## config.mk

```make
export PLATFORM = asap7
export DESIGN_NAME = cp0_regs
export DESIGN_NICKNAME = d
export VERILOG_FILES = /design/src/rtl/cp0_regs.sv
export SDC_FILE = /design/constraint.sdc
export NUM_CORES = 1
export LEC_CHECK = 0
export BUFFER_PORTS_ARGS = -buffer_cell BUFx4_ASAP7_75t_R
export CAP_MARGIN = 40
export CORE_MARGIN = 1
export CORE_UTILIZATION = 30
export CORNER = TC
export CTS_CLUSTER_DIAMETER = 25
export CTS_CLUSTER_SIZE = 40
export DETAILED_ROUTE_END_ITERATION = 6
export PLACE_DENSITY_LB_ADDON = 0.25
export SYNTH_ARGS = -nofsm -noshare
export SYNTH_HDL_FRONTEND = slang
export SYNTH_SLANG_ARGS = --single-unit
```

## constraint.sdc

```tcl
# times in ps, capacitances in fF
create_clock -name clk -period 368 [get_ports clk]
set_input_delay 18.4 -clock clk [delete_from_list [all_inputs] [get_ports clk]]
set_output_delay 18.4 -clock clk [all_outputs]
set_load 0.5 [all_outputs]
```

## src/rtl/cp0_regs.sv

```systemverilog
// Coprocessor-0 register file with the Count/Compare timer.
// Ports:
//   clk, resetn        clock and asynchronous active-low reset
//   cp0_op             operation to commit this cycle (mutually exclusive kinds)
//   is_valid_exc       qualifies EXC/BADVA/TLB_EXC ops
//   exc_info           epc, branch-delay flag, exception code, bad virtual address
//   mtc0_addr/_wdata   MTC0 destination register and data
//   mfc0_addr/_rdata   combinational MFC0 read port (pre-edge values)
//   hw_int             level-sensitive external interrupt lines
//   tlbr_*             TLB entry returned for TLBR
//   tlbp_hit/_index    TLBP probe result
//   cp0_*              current architectural register values

package cp0_pkg;
    typedef enum logic [3:0] {
        Cp0OpNone,
        Cp0OpExc,
        Cp0OpBadva,
        Cp0OpTlbExc,
        Cp0OpEret,
        Cp0OpMtc0,
        Cp0OpTlbw,
        Cp0OpTlbr,
        Cp0OpTlbp
    } cp0_op_t;

    typedef struct packed {
        logic [31:0] epc;
        logic        cause_bd;
        logic [4:0]  cause_exccode;
        logic [31:0] badvaddr;
    } exc_info_t;
endpackage

module cp0_regs
    import cp0_pkg::*;
#(
    parameter int unsigned TLB_IDX_W = 4
) (
    input  logic                 clk,
    input  logic                 resetn,
    input  cp0_op_t              cp0_op,
    input  logic                 is_valid_exc,
    input  exc_info_t            exc_info,
    input  logic [4:0]           mtc0_addr,
    input  logic [31:0]          mtc0_wdata,
    input  logic [4:0]           mfc0_addr,
    output logic [31:0]          mfc0_rdata,
    input  logic [5:0]           hw_int,
    input  logic [31:0]          tlbr_entryhi,
    input  logic [31:0]          tlbr_entrylo0,
    input  logic [31:0]          tlbr_entrylo1,
    input  logic                 tlbp_hit,
    input  logic [TLB_IDX_W-1:0] tlbp_index,
    output logic [31:0]          cp0_status,
    output logic [31:0]          cp0_cause,
    output logic [31:0]          cp0_epc,
    output logic [31:0]          cp0_entryhi,
    output logic [31:0]          cp0_index,
    output logic [31:0]          cp0_entrylo0,
    output logic [31:0]          cp0_entrylo1
);

    logic                 idx_p_q, idx_p_d;
    logic [TLB_IDX_W-1:0] idx_q, idx_d;
    logic [25:0]          lo0_q, lo0_d, lo1_q, lo1_d;
    logic [31:0]          badvaddr_q, badvaddr_d;
    logic [31:0]          count_q, count_d;
    logic [31:0]          compare_q, compare_d;
    logic [18:0]          vpn2_q, vpn2_d;
    logic [7:0]           asid_q, asid_d;
    logic [7:0]           im_q, im_d;
    logic                 exl_q, exl_d, ie_q, ie_d;
    logic                 bd_q, bd_d, ti_q, ti_d;
    logic [5:0]           ip_hw_q, ip_hw_d;
    logic [1:0]           ip_sw_q, ip_sw_d;
    logic [4:0]           exccode_q, exccode_d;
    logic [31:0]          epc_q, epc_d;
    logic                 tick_q, tick_d;

    // TLBR/TLB_EXC bits that fall outside the writable masks.
    logic unused_bits;
    assign unused_bits = ^{tlbr_entrylo0[31:26], tlbr_entrylo1[31:26], tlbr_entryhi[12:8]};

    always_comb begin
        idx_p_d    = idx_p_q;
        idx_d      = idx_q;
        lo0_d      = lo0_q;
        lo1_d      = lo1_q;
        badvaddr_d = badvaddr_q;
        compare_d  = compare_q;
        vpn2_d     = vpn2_q;
        asid_d     = asid_q;
        im_d       = im_q;
        exl_d      = exl_q;
        ie_d       = ie_q;
        bd_d       = bd_q;
        ip_sw_d    = ip_sw_q;
        exccode_d  = exccode_q;
        epc_d      = epc_q;
        tick_d     = ~tick_q;
        count_d    = count_q + {31'b0, tick_q};
        ti_d       = ti_q;

        if ((count_q == compare_q) && (compare_q != '0)) begin
            ti_d = 1'b1;
        end

        unique case (cp0_op)
            Cp0OpExc, Cp0OpBadva, Cp0OpTlbExc: begin
                if (is_valid_exc) begin
                    epc_d     = exc_info.epc;
                    bd_d      = exc_info.cause_bd;
                    exccode_d = exc_info.cause_exccode;
                    exl_d     = 1'b1;
                    if (cp0_op != Cp0OpExc) begin
                        badvaddr_d = exc_info.badvaddr;
                    end
                    if (cp0_op == Cp0OpTlbExc) begin
                        vpn2_d = exc_info.badvaddr[31:13];
                    end
                end
            end
            Cp0OpEret: exl_d = 1'b0;
            Cp0OpMtc0: begin
                case (mtc0_addr)
                    5'd0:  idx_d = mtc0_wdata[TLB_IDX_W-1:0];
                    5'd2:  lo0_d = mtc0_wdata[25:0];
                    5'd3:  lo1_d = mtc0_wdata[25:0];
                    5'd9:  count_d = mtc0_wdata;  // overrides this cycle's increment
                    5'd10: begin
                        vpn2_d = mtc0_wdata[31:13];
                        asid_d = mtc0_wdata[7:0];
                    end
                    5'd11: begin
                        compare_d = mtc0_wdata;
                        ti_d      = 1'b0;  // clear beats a same-cycle match
                    end
                    5'd12: begin
                        im_d  = mtc0_wdata[15:8];
                        exl_d = mtc0_wdata[1];
                        ie_d  = mtc0_wdata[0];
                    end
                    5'd13: ip_sw_d = mtc0_wdata[9:8];
                    5'd14: epc_d = mtc0_wdata;
                    default: ;
                endcase
            end
            Cp0OpTlbr: begin
                vpn2_d = tlbr_entryhi[31:13];
                asid_d = tlbr_entryhi[7:0];
                lo0_d  = tlbr_entrylo0[25:0];
                lo1_d  = tlbr_entrylo1[25:0];
            end
            Cp0OpTlbp: begin
                idx_p_d = ~tlbp_hit;
                idx_d   = tlbp_hit ? tlbp_index : '0;
            end
            Cp0OpNone, Cp0OpTlbw: ;
            default: ;
        endcase

        // IP7 carries the timer interrupt alongside hw_int[5].
        ip_hw_d = {hw_int[5] | ti_d, hw_int[4:0]};
    end

    always_ff @(posedge clk or negedge resetn) begin
        if (!resetn) begin
            idx_p_q    <= 1'b0;
            idx_q      <= '0;
            lo0_q      <= '0;
            lo1_q      <= '0;
            badvaddr_q <= '0;
            count_q    <= '0;
            compare_q  <= '0;
            vpn2_q     <= '0;
            asid_q     <= '0;
            im_q       <= '0;
            exl_q      <= 1'b0;
            ie_q       <= 1'b0;
            bd_q       <= 1'b0;
            ti_q       <= 1'b0;
            ip_hw_q    <= '0;
            ip_sw_q    <= '0;
            exccode_q  <= '0;
            epc_q      <= '0;
            tick_q     <= 1'b0;
        end else begin
            idx_p_q    <= idx_p_d;
            idx_q      <= idx_d;
            lo0_q      <= lo0_d;
            lo1_q      <= lo1_d;
            badvaddr_q <= badvaddr_d;
            count_q    <= count_d;
            compare_q  <= compare_d;
            vpn2_q     <= vpn2_d;
            asid_q     <= asid_d;
            im_q       <= im_d;
            exl_q      <= exl_d;
            ie_q       <= ie_d;
            bd_q       <= bd_d;
            ti_q       <= ti_d;
            ip_hw_q    <= ip_hw_d;
            ip_sw_q    <= ip_sw_d;
            exccode_q  <= exccode_d;
            epc_q      <= epc_d;
            tick_q     <= tick_d;
        end
    end

    // BEV (bit 22) is hardwired to 1.
    assign cp0_status   = {9'b0, 1'b1, 6'b0, im_q, 6'b0, exl_q, ie_q};
    assign cp0_cause    = {bd_q, ti_q, 14'b0, ip_hw_q, ip_sw_q, 1'b0, exccode_q, 2'b0};
    assign cp0_epc      = epc_q;
    assign cp0_entryhi  = {vpn2_q, 5'b0, asid_q};
    assign cp0_index    = {idx_p_q, {(31 - TLB_IDX_W){1'b0}}, idx_q};
    assign cp0_entrylo0 = {6'b0, lo0_q};
    assign cp0_entrylo1 = {6'b0, lo1_q};

    always_comb begin
        mfc0_rdata = '0;
        case (mfc0_addr)
            5'd0:  mfc0_rdata = cp0_index;
            5'd2:  mfc0_rdata = cp0_entrylo0;
            5'd3:  mfc0_rdata = cp0_entrylo1;
            5'd8:  mfc0_rdata = badvaddr_q;
            5'd9:  mfc0_rdata = count_q;
            5'd10: mfc0_rdata = cp0_entryhi;
            5'd11: mfc0_rdata = compare_q;
            5'd12: mfc0_rdata = cp0_status;
            5'd13: mfc0_rdata = cp0_cause;
            5'd14: mfc0_rdata = epc_q;
            default: mfc0_rdata = '0;
        endcase
    end

endmodule

```

==> run_results.csv, run 1 <==
group,metric,value,unit
detailed_routing,drt-initial-drc-count,477,
clocking,path_clk_slew,30,ps
status,run_status,"completed",
min_path,hp-class,"in -> reg",
detailed_routing,drc_errors,0,
min_path,hold_start,"tlbr_entryhi[7]",
logic_synthesis,netlist_top_cells_area,"DFFASRHQNx1 (42%), AO21x1 (7.8%), BUFx2 (6.8%)",
timing,post-route-period-util,94.6,%
clocking,cts-root-buf,"BUFx8",
worst_setup_path,cp.required,431,ps
timing,fmax,2870,MHz
clocking,cts_hold_buf,456,
placed_design,hpwlAfterDp,6200,um
clocking,cts_tree,"built",
pwr,power_density,7490,mW/mm2
worst_setup_path,crit_arrival,411,ps
logic_synthesis,async_flop_share,100,%
logic_synthesis,yosysSeqAreaShare,41.9,%
timing,rsz0062_at_grt,"false",
logic_synthesis,synth_top_area_share,41.9,%
min_path,min_path_cells,4,
logic_synthesis,ys_ff_latch,238,
timing,relSlewSlack,28.2,%
logic_synthesis,synth_most_common_cell,"DFFASRHQNx1",
die,die_w,28.8,um
placed_design,dpl_cell_area,267,um2
layout,stdcell_area,305,um2
timing,finalCriticalPeriod,348,ps
timing,skew,7.41,ps
clocking,cts_setup_buffers,0,
clocking,numCtsBuffers,9,
worst_setup_path,r2r_cells,5,
worst_setup_path,r2r_start,"count_q[3]",
worst_setup_path,critical_path.startpoint_type,"flop",
layout,drive_above_1_share,47.4,%
logic_synthesis,synth_area,215,um2
timing,hold_viol_final,0,
layout,nNetsFinal,2852,
die,rows,98,
die,core,707,um2
layout,diodes,0,
layout,syn_to_final_growth,41.8,%
clocking,htree_levels,1,
layout,utilization,43.2,%
worst_setup_path,cp_max_fo,8,
global_routing,grt_pass1_vias,18900,
detailed_routing,wl_per_cell,2.97,um
worst_setup_path,setup.worst_path.end_class,"flop",
worst_setup_path,r2r_setup_slack,20,ps
pwr,vdd_drop_max,3.95,mV
timing,fin_ws,20.0,ps
die,die_y,28.8,um
worst_setup_path,r2r_end,"count_q[12]",
detailed_routing,dr.pass1.iters,5,
timing,worst_pin_slew,230,ps
flow_run,drv_cap,0,
logic_synthesis,syn_area_per_cell,0.137,um2
timing,drv_slew,0,
placed_design,dp_slack,29.6,ps
global_routing,grt_overflow,0,
placed_design,numPortBuffers,381,
logic_synthesis,synthTopCellsByCount,"DFFASRHQNx1 (238), BUFx2 (202), AO21x1 (193)",
pwr,p_leak,246,nW
detailed_routing,vias,20800,
clocking,clock_sinks,238,
timing,final-setup-viol-count,0,
detailed_routing,finalWirelength,8530,um
logic_synthesis,yosysUniqueCellTypes,37,
min_path,min_to,"asid_q[7]",
placed_design,routabilityCongestion,0.587,
timing,setup_tns,0,ps
worst_setup_path,critical_path_class,"reg -> reg",
die,io-pin-count,482,
clocking,post_cts_resize_count,0,
detailed_routing,vias_per_cell,7.25,
logic_synthesis,yosysTopAreaCell,"DFFASRHQNx1",
layout,fillers,3621,
global_routing,grt_max_degree,116,
global_routing,track_usage,11.8,%
clocking,clock_path_buffers,3,
global_routing,grt_pass1_wl,11900,um
logic_synthesis,synth-main-ff-cell,"DFFASRHQNx1",
die,start_util,30.4,%
detailed_routing,drt.antenna.violating_nets,0,
clocking,clock_latency,82,ps
die,die_area,829,um2
logic_synthesis,synth-warning-count,1,
logic_synthesis,syn_inst,1570,
## report_power, final
part,internal [mW],switching (mW)
Clock,0.152,0.245
Sequential,0.828,0.138
Combinational,0.573,0.349
## worst max-delay path by stage
stage	start	to	slack [ps]	cells past startpoint
6_report	count_q[3]	count_q[12]	20	5
4_1_cts	count_q[0]	count_q[12]	24	5
2_1_floorplan	count_q[0]	count_q[12]	35	6
3_5_place_dp	count_q[0]	count_q[12]	30	5
3_3_place_gp	count_q[0]	count_q[12]	34	5
5_1_grt	count_q[17]	count_q[26]	18	5
## registers in the layout (all words and copies together) (netlist names)
name / count
bd_q: 1
lo1_q: 26
compare_q: 32
vpn2_q: 19
im_q: 8
exl_q: 1
exccode_q: 5
idx_q: 4
ip_hw_q: 6
ie_q: 1
count_q: 32
idx_p_q: 1
asid_q: 8
badvaddr_q: 32
tick_q: 1
ip_sw_q: 2
ti_q: 1
cp0_epc: 32
lo0_q: 26
## cells in the final DEF, fill, tap and decap left out, drive strengths merged, types with 23 or more instances in the layout
cell       Yosys  final
BUF          210    946
OAI22         58     58
OA22          30     30
AND4          23     23
AO21         194    194
AND3          48     48
OR4           28     28
NAND2         30     30
DFFASRHQN    238    238
OR3           38     38
NOR2         108    108
TIELO          1     82
OA21         111    111
INV          172    172
XOR2          25     25
TIEHI          1    239
AO221         79     79
AND2          56     56
OR2           26     26
## area by class of cell
cell class,instances,area [um2],share of cell area [%]
Multi-Input combinational cell,948,102,33.4
Tap cell,246,7.17,2.35
Clock buffer,10,2.62,0.860
Timing Repair Buffer,936,81.8,26.8
Tie cell,321,14.0,4.60
Sequential cell,238,90.2,29.5
Inverter,172,7.52,2.46
## critical path, stage by stage (launching register included)
cell	delay, ps
DFFASRHQNx1	65
OR5x1	75
OR4x1	73
OR4x1	56
XOR2x2	39
AO21x2	20
## metrics by stage
step	total power, mW	hold WS, ps	instances
floorplan	1.41	-2.76	1889
global placement	1.76	18.7	2383
detailed placement	1.77	18.4	2383
CTS	2.28	0.00128	2849
global route	2.35	0.00400	2871
finish	2.29	1.57	2871
## cell families (layout without fill, tap and decap cells)
group           after synthesis  count (layout)  synth area share, %
xor+xnor                     42              42                 3.13
other cells                   2             321               0.0406
simple gates                384             384                 16.4
buf+inv                     382            1118                 10.7
compound gates              522             522                 27.8
flops                       238             238                 41.9
## metal layers
| metal | up-vias | wire length, um | GRT usage [%] |
|---|---|---|---|
| M1 | 7224 | - | - |
| M2 | 11400 | 2860 | 26.1 |
| M3 | 1859 | 4200 | 24.7 |
| M4 | 344 | 1100 | 3.74 |
| M5 | 6 | 364 | 2.78 |
| M6 | 2 | 0 | 0 |
| M7 | - | 0 | 0 |
Note: power is estimated with default switching activity, not from simulation.
==> inputs of run 2 (changes only) <==
--- a/config.mk
+++ b/config.mk
@@ -14,6 +14,8 @@
 export CTS_CLUSTER_SIZE = 40
 export DETAILED_ROUTE_END_ITERATION = 6
 export PLACE_DENSITY_LB_ADDON = 0.25
+export REMOVE_ABC_BUFFERS = 1
+export SETUP_SLACK_MARGIN = 30.0
 export SYNTH_ARGS = -nofsm -noshare
 export SYNTH_HDL_FRONTEND = slang
 export SYNTH_SLANG_ARGS = --single-unit
==> run 2 against run 1 <==
Against the previous run: count of clock-buffer cells in the layout unchanged; clock power rose by 2%; die area unchanged; worst setup slack improved by 17 ps; clock skew increased by 3.7 ps; non-clock buffer count increased by 13; sequential cell count did not move; cell area up 0.22%; critical path type unchanged.
==> run_results.csv, run 2 (synthesized netlist as in run 1, its figures left out) <==
group,metric,value,unit
layout,syn_to_final_growth,42.1,%
detailed_routing,route.m3.wl,4040,um
timing,skew,11.1,ps
pwr,power_density,7480,mW/mm2
timing,setup_tns,0,ps
min_path,hp-class,"in -> reg",
worst_setup_path,critical_path.startpoint_type,"flop",
worst_setup_path,r2r_setup_slack,37,ps
min_path,min_path_cells,4,
worst_setup_path,crit_buf_inv,0,
timing,final-setup-viol-count,0,
die,rows,98,
global_routing,grt_pass1_wl,12000,um
status,run_status,"completed",
detailed_routing,vias_per_cell,7.35,
die,start_util,30.4,%
worst_setup_path,r2r_cells,5,
layout,fillers,3698,
detailed_routing,drt-initial-drc-count,619,
clocking,numCtsBuffers,9,
worst_setup_path,cp_slowest_cell,"OR4x1",
detailed_routing,vias,21200,
worst_setup_path,crit_cells,5,
timing,finalCriticalPeriod,331,ps
die,die_area,829,um2
layout,drive_above_1_share,47.7,%
worst_setup_path,crit_family,"simple AND/OR/NAND/NOR gates",
global_routing,grt_overflow,0,
worst_setup_path,cp.required,433,ps
timing,fin_hold_ws,3.38,ps
detailed_routing,m4WireLength,1100,um
pwr,vdd_drop_max,4.39,mV
timing,worst_pin_slew,223,ps
global_routing,grt_max_degree,63,
clocking,cts_setup_buffers,0,
detailed_routing,wl_per_cell,2.96,um
pwr,p_leak,247,nW
layout,nNetsFinal,2865,
timing,hold_viol_final,0,
placed_design,numPortBuffers,381,
die,io-pin-count,482,
detailed_routing,drc_errors,0,
placed_design,hpwlAfterDp,6080,um
clocking,cts_tree,"built",
layout,final_cell_mix,"BUFx2 (490), BUFx4 (380), TIEHIx1 (239), DFFASRHQNx1 (238), AO21x1 (192)",
detailed_routing,dr.pass1.iters,5,
clocking,path_clk_slew,38,ps
detailed_routing,drt.antenna.violating_nets,0,
clocking,htree_levels,1,
timing,rsz0062_at_grt,"false",
global_routing,grt_pass1_vias,19200,
global_routing,track_usage,11.9,%
layout,ff_latch_area,90.2,um2
clocking,clock_latency,86,ps
die,die_y,28.8,um
clocking,cts-root-buf,"BUFx8",
worst_setup_path,setup.worst_path.end_class,"flop",
clocking,clock_path_buffers,3,
timing,post-route-period-util,90.0,%
timing,drv_slew,0,
worst_setup_path,crit_chain,"OR5x1, OR4x1, OR4x1, XOR2x2, AO21x2",
worst_setup_path,critical_path_class,"reg -> reg",
timing,fmax,3020,MHz
placed_design,routabilityCongestion,0.583,
detailed_routing,finalWirelength,8550,um
worst_setup_path,crit_arrival,396,ps
detailed_routing,m2Wirelength,3030,um
layout,diodes,0,
layout,layout_commonest_cell,"BUFx2",
layout,utilization,43.3,%
layout,multi_input_area,102,um2
die,die_w,28.8,um
worst_setup_path,cpMostUsedCell,"OR4x1",
worst_setup_path,cpPeakStageDelay,69,ps
clocking,clock_sinks,238,
timing,relSlewSlack,30.2,%
flow_run,drv_cap,0,
worst_setup_path,cp_max_fo,8,
die,core,707,um2
-- run 2: report_power, final --
part	internal (mW)	switching (mW)	total [mW]
combinational	0.581	0.345	0.926
clock	0.152	0.253	0.405
sequential	0.827	0.129	0.957
total	1.56	0.727	2.29
-- run 2: final timing paths --
path | from | endpoint
setup / recovery | count_q[1] | count_q[12]
hold / removal | mtc0_wdata[25] | count_q[25]
setup reg to reg | count_q[1] | count_q[12]
hold reg to reg | tick_q | tick_q
max in group asynchronous | resetn | cp0_epc[15]
min in group asynchronous | resetn | ip_hw_q[5]
-- run 2: repair_timing --
item | 4_1_cts | 5_1_grt
hold buffers | 481 | 9
setup endpoints to repair | 0 | 3
gates resized for setup | 0 | 1
hold endpoints to repair | 280 | 12
-- run 2: metrics by stage --
step	total power [mW]	std cells	setup slack [ps]	instance area (um2)
2_1_floorplan	1.37	1679	-189	214
3_3_place_gp	1.75	2384	47.1	268
3_5_place_dp	1.75	2384	44.0	268
4_1_cts	2.28	2875	39.2	305
5_1_grt	2.36	2884	31.0	306
6_report	2.29	2884	36.6	306
-- run 2: area by class of cell --
type / count / share of cell area (%)
Clock buffer: 10 / 0.858
Multi-Input combinational cell: 948 / 33.3
Timing Repair Buffer: 949 / 26.9
Tap cell: 246 / 2.34
Inverter: 172 / 2.46
Sequential cell: 238 / 29.5
Tie cell: 321 / 4.59
-- run 2: tightest hold or removal path: stages --
cell and delay (ps):
BUFx2 15, BUFx4 27, AND2x2 22, AO21x1 18
-- run 2: per-layer routing --
| layer | track usage [%] | share of wire, % | vias to the layer above |
|---|---|---|---|
| M1 | - | - | 7250 |
| M2 | 27.4 | 35 | 11800 |
| M3 | 24.3 | 47 | 1853 |
| M4 | 3.69 | 13 | 326 |
| M5 | 2.89 | 4.3 | 0 |
| M6 | 0 | 0 | 0 |
| M7 | 0 | 0 | - |
==> inputs of run 3 (changes only) <==
--- a/config.mk
+++ b/config.mk
@@ -5,14 +5,15 @@
 export SDC_FILE = /design/constraint.sdc
 export NUM_CORES = 1
 export LEC_CHECK = 0
-export BUFFER_PORTS_ARGS = -buffer_cell BUFx4_ASAP7_75t_R
 export CAP_MARGIN = 40
 export CORE_MARGIN = 1
 export CORE_UTILIZATION = 30
 export CORNER = TC
+export CTS_BUF_LIST = BUFx4_ASAP7_75t_R BUFx8_ASAP7_75t_R
 export CTS_CLUSTER_DIAMETER = 25
 export CTS_CLUSTER_SIZE = 40
 export DETAILED_ROUTE_END_ITERATION = 6
+export DONT_BUFFER_PORTS = 1
 export PLACE_DENSITY_LB_ADDON = 0.25
 export REMOVE_ABC_BUFFERS = 1
 export SETUP_SLACK_MARGIN = 30.0
==> run 3 against run 2 <==
Against the previous run: global-route usage shrank 0.23 points; the flow now finishes with violations (hold timing); non-clock buffer count up 6; sequential share of layout area is 1.1 points higher; die area is the same; critical path depth did not move; wire length increased by 3.7%.
==> run_results.csv, run 3 (synthesized netlist as in run 1, its figures left out) <==
group,metric,value,unit
placed_design,routabilityCongestion,0.568,
timing,relSlewSlack,36.5,%
placed_design,dpl_cell_area,227,um2
detailed_routing,drt.antenna.violating_nets,0,
detailed_routing,finalWirelength,8860,um
global_routing,grt_pass1_wl,11600,um
timing,fmax,2910,MHz
worst_setup_path,cp.required,440,ps
global_routing,grt_pass1_vias,17300,
detailed_routing,drc_errors,0,
layout,diodes,0,
clocking,path_clk_slew,69,ps
flow_run,drv_cap,0,
detailed_routing,dr.pass1.iters,4,
placed_design,numPortBuffers,0,
die,io-pin-count,482,
pwr,power_density,7310,mW/mm2
clocking,clock_path_buffers,3,
worst_setup_path,critical_path.startpoint_type,"flop",
placed_design,hpwlAfterDp,5750,um
placed_design,dp_slack,34.9,ps
die,start_util,30.4,%
die,die_y,28.8,um
pwr,p_leak,229,nW
layout,fillers,3638,
detailed_routing,vias,21500,
pwr,power,2.16,mW
clocking,cts_tree,"built",
die,rows,98,
timing,drv_slew,0,
timing,hold_viol_final,43,
layout,stdcell_area,295,um2
clocking,numCtsBuffers,9,
layout,nNetsFinal,2871,
clocking,cts-root-buf,"BUFx8",
timing,worst_pin_slew,203,ps
clocking,clock_latency,96,ps
worst_setup_path,cp_max_fo,7,
die,die_w,28.8,um
pwr,vdd_drop_max,3.08,mV
status,run_status,"finished, violations left",
detailed_routing,vias_per_cell,7.44,
timing,post-route-period-util,93.4,%
layout,utilization,41.8,%
detailed_routing,wl_per_cell,3.07,um
min_path,hp-class,"in -> reg",
global_routing,track_usage,11.7,%
timing,skew,14.5,ps
global_routing,grt_max_degree,239,
layout,layout_commonest_cell,"BUFx2",
worst_setup_path,critical_path_class,"reg -> reg",
layout,final_cell_mix,"BUFx2 (883), TIEHIx1 (239), DFFASRHQNx1 (238), AO21x1 (192), INVx1 (172)",
clocking,clock_sinks,238,
timing,rsz0062_at_grt,"false",
timing,fin_ws,24.5,ps
global_routing,grt_overflow,0,
layout,syn_to_final_growth,37.2,%
detailed_routing,drt-initial-drc-count,572,
layout,drive_above_1_share,47.9,%
timing,setup_tns,0,ps
status,violations,"hold timing",
clocking,htree_levels,1,
worst_setup_path,setup.worst_path.end_class,"flop",
layout,final_cells,2890,
die,die_area,829,um2
timing,fin_hold_ws,-42.4,ps
timing,final-setup-viol-count,0,
die,core,707,um2
timing,finalCriticalPeriod,344,ps
placed_design,dp_cells,1990,
worst_setup_path,crit_arrival,416,ps
[run 3: area by class of cell]
| type | count | area, um2 | area share [%] |
|---|---|---|---|
| Multi-Input combinational cell | 948 | 102 | 34.5 |
| Tie cell | 321 | 14.0 | 4.75 |
| Clock buffer | 10 | 1.75 | 0.592 |
| Tap cell | 246 | 7.17 | 2.43 |
| Inverter | 172 | 7.52 | 2.55 |
| Timing Repair Buffer | 955 | 72.6 | 24.6 |
| Sequential cell | 238 | 90.2 | 30.6 |
[run 3: repair_timing]
item                                    4_1_cts  5_1_grt
hold buffers                                403      482
setup buffers                                 0        2
endpoints found under the hold margin       474      231
endpoints found under the setup margin        2        5
[run 3: power by group]
| group | switching [mW] | total [mW] | internal, mW | leakage [nW] |
|---|---|---|---|---|
| Sequential | 0.131 | 0.955 | 0.824 | 42.8 |
| Clock | 0.245 | 0.340 | 0.0955 | 2.39 |
| Combinational | 0.346 | 0.865 | 0.519 | 183 |
| Total | 0.721 | 2.16 | 1.44 | 229 |
[run 3: final timing paths]
kind / start / end / slack (ps) / cells after the start
worst max-delay path: count_q[3] / count_q[26] / 24 / 5
worst min-delay path: hw_int[2] / ip_hw_q[2] / -42 / 3
worst max register to register: count_q[3] / count_q[26] / 24 / 5
worst min register to register: tick_q / tick_q / 67 / 1
max in group asynchronous: resetn / lo1_q[22] / 216 / 8
min in group asynchronous: resetn / compare_q[10] / 6 / 6
[run 3: per-layer routing]
layer / track usage, % / vias to the layer above / wire length [um]
M1: - / 7262 / -
M2: 26.3 / 11700 / 3000
M3: 23.6 / 2125 / 4230
M4: 4.41 / 354 / 1230
M5: 2.95 / 2 / 396
M6: 0 / 0 / 1
M7: 0 / - / 0
[run 3: worst max-delay path: stages (launching register included)]
cell	delay [ps]
DFFASRHQNx1	73
OR5x2	72
OR5x1	72
OR4x1	46
XOR2x2	35
AO21x1	18
